<file path="src/rtl/dcm_prog_ctrl.sv">
// Push-button front-end for the programmable clock divider: synchronises and debounces
// up/down/load buttons, keeps a pending selection and issues commit strobes to the DCM.
module dcm_prog_ctrl #(
  parameter int unsigned DEBOUNCE_CYCLES = 1_000_000,
  parameter int unsigned CNT_W           = $clog2(DEBOUNCE_CYCLES + 1)
) (
  input  logic       clock,
  input  logic       reset,
  input  logic       btn_up,
  input  logic       btn_down,
  input  logic       btn_load,
  output logic [2:0] prog_sel,
  output logic [2:0] prog_value,
  output logic       update,
  output logic       pending
);

  localparam int unsigned NB = 3;
  localparam int unsigned UP = 0;
  localparam int unsigned DN = 1;
  localparam int unsigned LD = 2;
  localparam logic [CNT_W-1:0] CNT_MAX = CNT_W'(DEBOUNCE_CYCLES);

  typedef enum logic [1:0] {INIT, IDLE, COMMIT} state_t;

  logic [NB-1:0]    raw;
  logic [NB-1:0]    sync0;
  logic [NB-1:0]    sync1;
  logic [NB-1:0]    deb;
  logic [NB-1:0]    deb_q;
  logic [NB-1:0]    press;
  logic [NB-1:0]    armed;
  logic [1:0]       sync_ok;
  logic [CNT_W-1:0] cnt [NB];
  state_t           state;
  logic [2:0]       sel_next;

  assign raw = {btn_load, btn_down, btn_up};

  // A button only arms once it has been seen released after reset, so a button held
  // through reset re-qualifies high without producing a press.
  always_ff @(posedge clock) begin
    if (reset) begin
      sync0   <= '0;
      sync1   <= '0;
      deb     <= '0;
      deb_q   <= '0;
      press   <= '0;
      armed   <= '0;
      sync_ok <= '0;
      for (int unsigned i = 0; i < NB; i++) cnt[i] <= '0;
    end else begin
      sync0   <= raw;
      sync1   <= sync0;
      sync_ok <= {sync_ok[0], 1'b1};
      deb_q   <= deb;
      press   <= deb & ~deb_q & armed;
      armed   <= armed | ({NB{sync_ok[1]}} & ~sync1);
      for (int unsigned i = 0; i < NB; i++) begin
        if (cnt[i] == CNT_MAX) begin
          deb[i] <= ~deb[i];
          cnt[i] <= '0;
        end else if (sync1[i] != deb[i]) begin
          cnt[i] <= cnt[i] + 1'b1;
        end else begin
          cnt[i] <= '0;
        end
      end
    end
  end

  always_comb begin
    sel_next = prog_sel;
    case ({press[DN], press[UP]})
      2'b01:   sel_next = prog_sel + 3'd1;
      2'b10:   sel_next = prog_sel - 3'd1;
      default: sel_next = prog_sel;
    endcase
  end

  always_ff @(posedge clock) begin
    if (reset) begin
      state      <= INIT;
      prog_sel   <= '0;
      prog_value <= '0;
      update     <= 1'b0;
      pending    <= 1'b0;
    end else begin
      case (state)
        INIT: begin
          prog_value <= prog_sel;
          update     <= 1'b1;
          pending    <= 1'b0;
          state      <= COMMIT;
        end
        IDLE: begin
          if (press[LD]) begin
            // Load wins: commit the pre-change selection and drop same-cycle up/down.
            prog_value <= prog_sel;
            update     <= 1'b1;
            pending    <= 1'b0;
            state      <= COMMIT;
          end else begin
            prog_sel <= sel_next;
            pending  <= (sel_next != prog_value);
          end
        end
        COMMIT: begin
          update   <= 1'b0;
          prog_sel <= sel_next;
          pending  <= (sel_next != prog_value);
          state    <= IDLE;
        end
        default: state <= INIT;
      endcase
    end
  end

endmodule
</file>
<file path="config.mk">
export PLATFORM = ihp-sg13g2
export DESIGN_NAME = dcm_prog_ctrl
export DESIGN_NICKNAME = d
export VERILOG_FILES = /design/src/rtl/dcm_prog_ctrl.sv
export SDC_FILE = /design/constraint.sdc
export NUM_CORES = 1
export LEC_CHECK = 0
export ABC_AREA = 1
export BUFFER_PORTS_ARGS = -buffer_cell sg13g2_buf_2
export CAP_MARGIN = 40
export CORE_MARGIN = 20
export CORE_UTILIZATION = 55
export DETAILED_ROUTE_END_ITERATION = 7
export PLACE_DENSITY = 0.79
export SYNTH_ARGS = -nofsm -noshare
export SYNTH_HDL_FRONTEND = slang
export SYNTH_SLANG_ARGS = --single-unit
</file>
<file path="constraint.sdc">
create_clock -name clock -period 1.7 [get_ports clock]
set_input_delay 0.255 -clock clock [delete_from_list [all_inputs] [get_ports clock]]
set_output_delay 0.255 -clock clock [all_outputs]
set_load 0.005 [all_outputs]
</file>
==> out/results.ini, run 1 <==
[timing]
period_share_pct=99.71
worstMarginPinSlew_ps=204.6
hold_viol_final=0
final.setup_skew_ps=5.596
fin_crit_ps=1695
fin_setup_tns_ps=0
final-setup-viol-count=0
relSlewSlack_pct=91.84
max_freq_mhz=590.0
finalMaxSlewViolations=0
drv_fanout=1
rsz0062_at_grt=true

[cells_and_area]
largest_register_ffs=60
fillCellCount=556
area_growth_pct=20.09
antennaDiodeCount=0
postLayoutCellArea_um2=8774
nNetsFinal=595
regMostFlops=cnt
drive_above_1_share_pct=10.94

[floorplanning]
io_pins=13
dieHeight_um=155.3
die-area_um2=24110
core_um2=12580
die_w_um=155.3
placementRows=29
initial_core_util_pct=58.10
tap_cells=0

[synthesis]
synth_flop_cell=dfrbpq_1
yosys-top-cells-area=dfrbpq_1, nor2_1, nor3_1
synth_common_cells=dfrbpq_1, nor2_1, inv_1
synth_cells=436
yosys.area.top_type=dfrbpq_1
yosys_warnings=1
yosys.cell_count.top_type=dfrbpq_1
syn_area_per_cell_um2=16.76
yosysSeqAreaShare_pct=60.34
yosys.cell_types.count=23
syn-cell-area_um2=7307
synth_top_area_share_pct=60.34
ys_ff_latch=90

[critical_path]
critPathMaxStageDelay_ps=200
critPathRequiredTime_ps=1920
crit_fanout=4
critPathSlowestCell=nand4_1
path_cells=nand2_2 > nor3_2 > nand4_1 > nor3_2 > nand3_1 > nor3_2 > nand3_1 > nor3_2 > nand2_2 > nand2_2 > nor2b_1
start_kind=flop
cp.arrival_ps=1910
worstSetupPathType=reg2reg
end_kind=flop
cp_common_cell=nor3_2

[global_routing]
grt_first_pass_wirelength_um=16090
globalRouteTotalUtil_pct=5.739
antenna_found_initial=0
grt_max_degree=17
grt-ovfl-total=0
grt_pass1_vias=3034

[flow_run]
cap_violations=0

[pwr]
switching_share_pct=14.26
p_clk_share_pct=28.5
p_per_area_nw_per_um2=490.4
ir_drop_mv=5.474
p_sw_uw=613.4
p_leak_nw=285.8
internal_power_mw=3.689
pwr-share-seq_pct=68.3
combPwrFrac_pct=3.1

[drt]
wire_per_inst_um=15.99
wl_um=9501
drc=0
vias=3049
drtPass1Iterations=6
ant_nets=0
first_iter_violations=165
viasPerCell=5.133

[place]
place.port_buffers=12
place_congestion=0.4695
hpwl_um=6773
dpl_cell_area_um2=8165

[clock_network]
htreeDepth=4
clockBufferDepth=2
cts_buffers=17
clockRootBuffer=buf_4
insertion_delay_ps=330
postCtsHoldBufs=0
clk_pin_slew_ps=40
cts_tree=done
clock-sinks=90

[hold_path]
hold_class=in2reg

[outcome]
violations=fanout limit
status=finished, violations left

==> timing repair <==
action / 4_1_cts / 5_1_grt
gates resized for setup: 0 / 11
endpoints found under the setup margin: 0 / 10
setup buffers: 0 / 20
==> final timing paths <==
kind,startpoint,to,slack (ps),cells past startpoint
worst max register to register,cnt[0][0],cnt[0][19],5,11
worst min-delay path,btn_load,sync0[2],70,2
worst max-delay path,cnt[0][0],cnt[0][19],5,11
worst min register to register,deb_q[2],press[2],240,1
==> power by group through the flow <==
| stage | Combinational, mW | Clock [mW] | Sequential [mW] |
|---|---|---|---|
| 6_report | 0.135 | 1.23 | 2.94 |
| 5_1_grt | 0.158 | 1.33 | 2.94 |
| 4_1_cts | 0.134 | 1.26 | 2.94 |
| 3_5_place_dp | 0.133 | 0 | 2.97 |
| 3_3_place_gp | 0.130 | 0 | 2.97 |
| 2_1_floorplan | 0.0887 | 0 | 2.97 |
==> metal layers <==
metal	vias up	wire [um]	global-route usage (%)
Metal1	1715	-	-
Metal2	1256	5195	14.93
Metal3	78	3985	8.774
Metal4	0	320	0
Metal5	-	0	0
==> through the flow <==
stage	hold slack, ps	setup slack, ps	total power [mW]	std cells	util, %
floorplan	225.1	153.5	3.056	525	-
global placement	229.2	122.3	3.099	551	64.93
detailed placement	228.1	34.34	3.103	551	64.93
CTS	56.40	7.782	4.329	574	68.30
global route	40.09	-112.1	4.432	594	69.77
finish	68.94	4.967	4.303	594	69.77
==> placed cells by master (no fill, tap or decap), drive strengths merged, types with 9 or more instances in the layout <==
cell,synthesis,layout
tiehi,1,90
dfrbpq,90,90
inv,69,75
nor2,73,73
buf,6,69
nor3,60,60
nand2,35,35
o21ai,24,24
nor2b,18,18
a21oi,16,16
nand3,11,11
nor4,9,9
==> area by class of cell <==
cell class	count	area (um^2)	share of cell area [%]
Clock inverter	6	32.66	0.3722
Sequential cell	90	4416	50.33
Multi-Input combinational cell	270	2478	28.25
Clock buffer	17	391.9	4.466
Timing Repair Buffer	52	410.1	4.673
Inverter	69	391.9	4.466
Tie cell	90	653.2	7.444
==> critical path, delay by kind of cell, from the launching register on <==
family	cells	cell delay [ps]
DFF	1	190
and+or+nand+nor	11	1360
==> logic make-up (layout without fill, tap and decap cells) <==
| kind of cell | Yosys count | after routing | share of synthesized area (%) |
|---|---|---|---|
| simple gates | 224 | 224 | 27.44 |
| flops | 90 | 90 | 60.34 |
| buf+inv | 75 | 144 | 5.960 |
| compound gates | 40 | 40 | 4.966 |
| xor+xnor | 6 | 6 | 1.192 |
| other cells | 1 | 90 | 0.09933 |
Note: power is estimated with default switching activity, not from simulation.
==> run 2, diff against run 1 <==
ABC_AREA = unset   (was 1)
==> run 2 against run 1 <==
Net effect: the run still ends with fanout limit unresolved; non-clock buffer count decreased by 31; worst hold slack worse by 3.1 ps; core utilization shrank 4.0 points; sequential cell count is the same; global-route usage grew 0.15 points; routed wire length up 2.4%; sequential power shrank 1%; critical path depth decreased by 6; sequential share of layout area about the same; clock skew decreased by 2.7 ps; cell area fell by 0.10%; synthesized cell count is 3.7% lower; critical path type unchanged; largest cell class unchanged; highest routed layer unchanged.
==> out/results.ini, run 2 <==
[pwr]
internal_power_mw=3.634
p_clk_share_pct=29.1
combPwrFrac_pct=1.9
p_leak_nw=316.3
pwr-share-seq_pct=69.0
p_sw_uw=566.7
ir_drop_mv=7.211
switching_share_pct=13.49
p_per_area_nw_per_um2=479.2

[critical_path]
path_cells=nand4_1 > or4_1 > nor4_1 > xnor2_1 > nor2_1
critPathSlowestCell=or4_1
start_kind=flop
cp.arrival_ps=1670
end_kind=flop
critPathRequiredTime_ps=1920
worstSetupPathType=reg2reg
crit_fanout=6
critPathMaxStageDelay_ps=360

[synthesis]
synth_cells=420
yosysSeqAreaShare_pct=57.79
yosys.cell_types.count=25
synth_flop_cell=dfrbpq_1
synth_top_area_share_pct=57.79
yosys_warnings=1
syn_area_per_cell_um2=18.17
synth_common_cells=nor2_1, dfrbpq_1, xnor2_1
yosys-top-cells-area=dfrbpq_1, nor2_1, xnor2_1
ys_ff_latch=90
yosys.cell_count.top_type=nor2_1
yosys.area.top_type=dfrbpq_1
syn-cell-area_um2=7630

[clock_network]
cts-resized-gates=0
postCtsHoldBufs=0
clockRootBuffer=buf_4
cts_buffers=17
clockBufferDepth=2
cts_tree=done
clk_pin_slew_ps=30
cts_setup_buffers=0
htreeDepth=4
clock-sinks=90
insertion_delay_ps=340

[global_routing]
grt-ovfl-total=0
grt_first_pass_wirelength_um=16490
grt_pass1_vias=2926
globalRouteTotalUtil_pct=5.892
grt_max_degree=17
antenna_found_initial=0

[place]
place.port_buffers=12
place_congestion=0.4695
hpwl_um=7370

[timing]
period_share_pct=85.36
final.setup_skew_ps=2.851
fin_setup_tns_ps=0
relSlewSlack_pct=86.76
hold_viol_final=0
drv_fanout=1
rsz0062_at_grt=false
fin_crit_ps=1451
max_freq_mhz=689.1
final-setup-viol-count=0
worstMarginPinSlew_ps=331.9
finalMaxSlewViolations=0

[cells_and_area]
largest_register_ffs=60
layout_common_cells=nor2_1, dfrbpq_1, tiehi, xnor2_1
antennaDiodeCount=0
mostFrequentLayoutCell=nor2_1
regMostFlops=cnt
final_util_pct=65.73
drive_above_1_share_pct=5.360
area_growth_pct=14.89
nNetsFinal=542

[floorplanning]
die_w_um=157.8
io_pins=13
die-area_um2=24890
placementRows=30
tap_cells=0
dieHeight_um=157.8
core_um2=13340
initial_core_util_pct=57.21

[drt]
first_iter_violations=142
ant_nets=0
drtPass1Iterations=5
viasPerCell=5.248
wl_um=9732
vias=2839
wire_per_inst_um=17.99
drc=0

[hold_path]
hold_class=in2reg

[flow_run]
cap_violations=0

[outcome]
violations=fanout limit
status=finished, violations left

## run 2: cell types whose count changed in the layout (fill, tap and decap cells not counted), sizes merged, moves of 13 or more
cell,change
nor3,-54
xnor2,+39
buf,-31
nor4,+14
nor2,+18
inv,-49
o21ai,-23
xor2,+24
nand3,+13
## run 2: worst paths after layout
check             slack (ps)  depth (start not counted)          to  startpoint
setup / recovery         250                          5  cnt[0][17]   cnt[0][0]
hold / removal            70                          2    sync0[0]      btn_up
setup reg to reg         250                          5  cnt[0][17]   cnt[0][0]
hold reg to reg          240                          1    press[0]    deb_q[0]
## run 2: power groups by stage
stage	Combinational (mW)	Clock, mW	Sequential, mW
final	0.0794	1.22	2.90
after global routing	0.0912	1.33	2.90
after CTS	0.0765	1.26	2.90
after detailed placement	0.0765	0	2.93
after global placement	0.0747	0	2.93
after floorplan	0.0608	0	2.93
## run 2: through the flow
step                      cell area [um^2]  setup WS, ps  power [mW]  instances  hold slack (ps)
after floorplan                       8275         514.4       2.986        509            219.0
after global placement                8341         257.7       3.002        518            226.2
after detailed placement              8341         234.0       3.005        518            228.0
after CTS                             8765         232.3       4.232        541            49.78
after global routing                  8765         95.98       4.321        541            32.64
final                                 8765         248.9       4.201        541            65.85
## run 2: layer usage
layer | vias to the layer above | global-route usage (%) | wire [um]
Metal3 | 45 | 8.800 | 3971
Metal5 | - | 0 | 0
Metal4 | 0 | 0.01862 | 243
Metal2 | 1192 | 15.53 | 5518
Metal1 | 1602 | - | -
## run 2: worst max-delay path, delay by kind of cell (launching register included)
family	cells	cell delay, ps
simple gates	4	930
xor+xnor	1	150
flops	1	250
## run 2: layout make-up
type / instances / area (um^2)
sequential: 90 / 4409
timing repair buffer: 21 / 174.2
tie: 90 / 653.2
clock buffer: 17 / 391.9
clock inverter: 6 / 32.66
inverter: 20 / 108.9
fill: 669 / 4570
multi-input combinational: 297 / 2996
## run 2: kinds of logic after synthesis
family,count (synthesis),synth area share [%]
DFF,90,57.79
buffers and inverters,32,2.854
other,1,0.09513
and+or+nand+nor,211,23.45
muxes,4,0.9513
AOI/OAI and AO/OA,13,1.735
xor gates and xnor gates,69,13.13
==> run 3, diff against run 2 <==
--- a/config.mk
+++ b/config.mk
@@ -12,4 +12,5 @@
 export DETAILED_ROUTE_END_ITERATION = 7
 export PLACE_DENSITY = 0.79
+export SETUP_SLACK_MARGIN = 0.15
 export SYNTH_ARGS = -nofsm -noshare
 export SYNTH_HDL_FRONTEND = slang
==> constraint.sdc (replaced) <==
create_clock -name clock -period 1.9 [get_ports clock]
set_input_delay 0.285 -clock clock [delete_from_list [all_inputs] [get_ports clock]]
set_output_delay 0.285 -clock clock [all_outputs]
set_load 0.02 [all_outputs]
==> run 3 against run 2 <==
Net effect: the flow still finishes with violations (fanout limit); clock-buffer cell count stayed put; routed wire length about the same; maximum frequency up 0.62%; sequential power fell by 11%; critical path type unchanged; critical endpoint unchanged; largest power group unchanged.
==> out/results.ini, run 3 (same netlist as run 2, synthesis figures left out) <==
[timing]
fin_ws_ps=457.8
final-setup-viol-count=0
relSlewSlack_pct=86.85
rsz0062_at_grt=false
worstMarginPinSlew_ps=329.8
timing.hold.ws_ps=99.10
fin_setup_tns_ps=0
drv_fanout=1
final.setup_skew_ps=4.049
period_share_pct=75.90
fin_crit_ps=1442
finalMaxSlewViolations=0
hold_viol_final=0
max_freq_mhz=693.4

[cells_and_area]
area_growth_pct=14.89
largest_register_ffs=60
drive_above_1_share_pct=5.360
stdcell_count=541
regMostFlops=cnt
layout_common_cells=nor2_1, dfrbpq_1, tiehi, xnor2_1
mostFrequentLayoutCell=nor2_1
nNetsFinal=542
antennaDiodeCount=0
fillCellCount=674

[clock_network]
clockBufferDepth=2
cts_tree=done
clockRootBuffer=buf_4
cts-resized-gates=0
htreeDepth=4
insertion_delay_ps=340
cts_setup_buffers=0
clock-sinks=90
clk_pin_slew_ps=40
postCtsHoldBufs=0
cts_buffers=17

[critical_path]
reg2reg_from=cnt[0][0]
reg2reg_to=cnt[0][17]
end_kind=flop
rrSetupSlack_ps=460
worstSetupPathType=reg2reg
crit_fanout=6
start_kind=flop
critPathRequiredTime_ps=2120
ff2ff_path_depth=5
cp.arrival_ps=1660

[place]
place_congestion=0.4695
dp_slack_ps=453.9
dp.cells=518
place.port_buffers=12
hpwl_um=7370

[hold_path]
hold-path-endpoint=sync0[0]
hold_class=in2reg
hp-start=btn_up
min_delay_path_depth=2

[pwr]
ir_drop_mv=3.836
p_per_area_nw_per_um2=429.7
p_leak_nw=315.9

[flow_run]
cap_violations=0

[outcome]
status=finished, violations left
violations=fanout limit

[global_routing]
antenna_found_initial=0
grt_first_pass_wirelength_um=16850
globalRouteTotalUtil_pct=5.994
grt_max_degree=17
grt-ovfl-total=0
grt_pass1_vias=2979

[drt]
vias=2821
viasPerCell=5.214
drtPass1Iterations=4
wl_um=9741
wire_per_inst_um=18.01
first_iter_violations=154
drc=0
ant_nets=0

[floorplanning]
initial_core_util_pct=57.21
die_w_um=157.8
placementRows=30
tap_cells=0
die-area_um2=24890
dieHeight_um=157.8
core_um2=13340
io_pins=13

[run 3: worst max-delay path, stage by stage, from the launching register on]
cell	delay [ps]
dfrbpq_1	250
nand4_1	320
or4_1	360
nor4_1	200
xnor2_1	150
nor2_1	50
[run 3: power by group]
| part | internal (mW) | switching, mW |
|---|---|---|
| Combinational | 0.0229 | 0.0492 |
| Sequential | 2.58 | 0.00895 |
| Clock | 0.644 | 0.457 |
[run 3: worst max path at each step]
stage | from | to | slack [ps] | cells after the start
final | cnt[0][0] | cnt[0][17] | 460 | 5
after global routing | cnt[2][1] | cnt[2][13] | 270 | 6
after CTS | cnt[2][1] | cnt[2][13] | 440 | 6
after detailed placement | cnt[2][1] | cnt[2][13] | 450 | 6
after global placement | cnt[2][1] | cnt[2][18] | 460 | 6
after floorplan | cnt[1][0] | cnt[1][17] | 710 | 6
[run 3: per-stage QoR]
stage	area, um^2	power, mW	util [%]
floorplan	8275	2.673	-
global placement	8341	2.687	62.54
detailed placement	8341	2.690	62.54
CTS	8765	3.793	65.73
global route	8765	3.870	65.73
finish	8765	3.766	65.73
[run 3: cell type report]
type | count | area, um^2 | area share, %
multi-input combinational | 297 | 2996 | 34.18
inverter | 20 | 108.9 | 1.242
clock buffer | 17 | 391.9 | 4.471
tie | 90 | 653.2 | 7.452
timing repair buffer | 21 | 174.2 | 1.987
sequential | 90 | 4409 | 50.30
clock inverter | 6 | 32.66 | 0.3726
[run 3: layer usage]
metal | global-route usage (%) | wire, um
Metal5 | 0 | 0
Metal4 | 0.05587 | 150
Metal3 | 8.742 | 3940
Metal2 | 16.03 | 5649
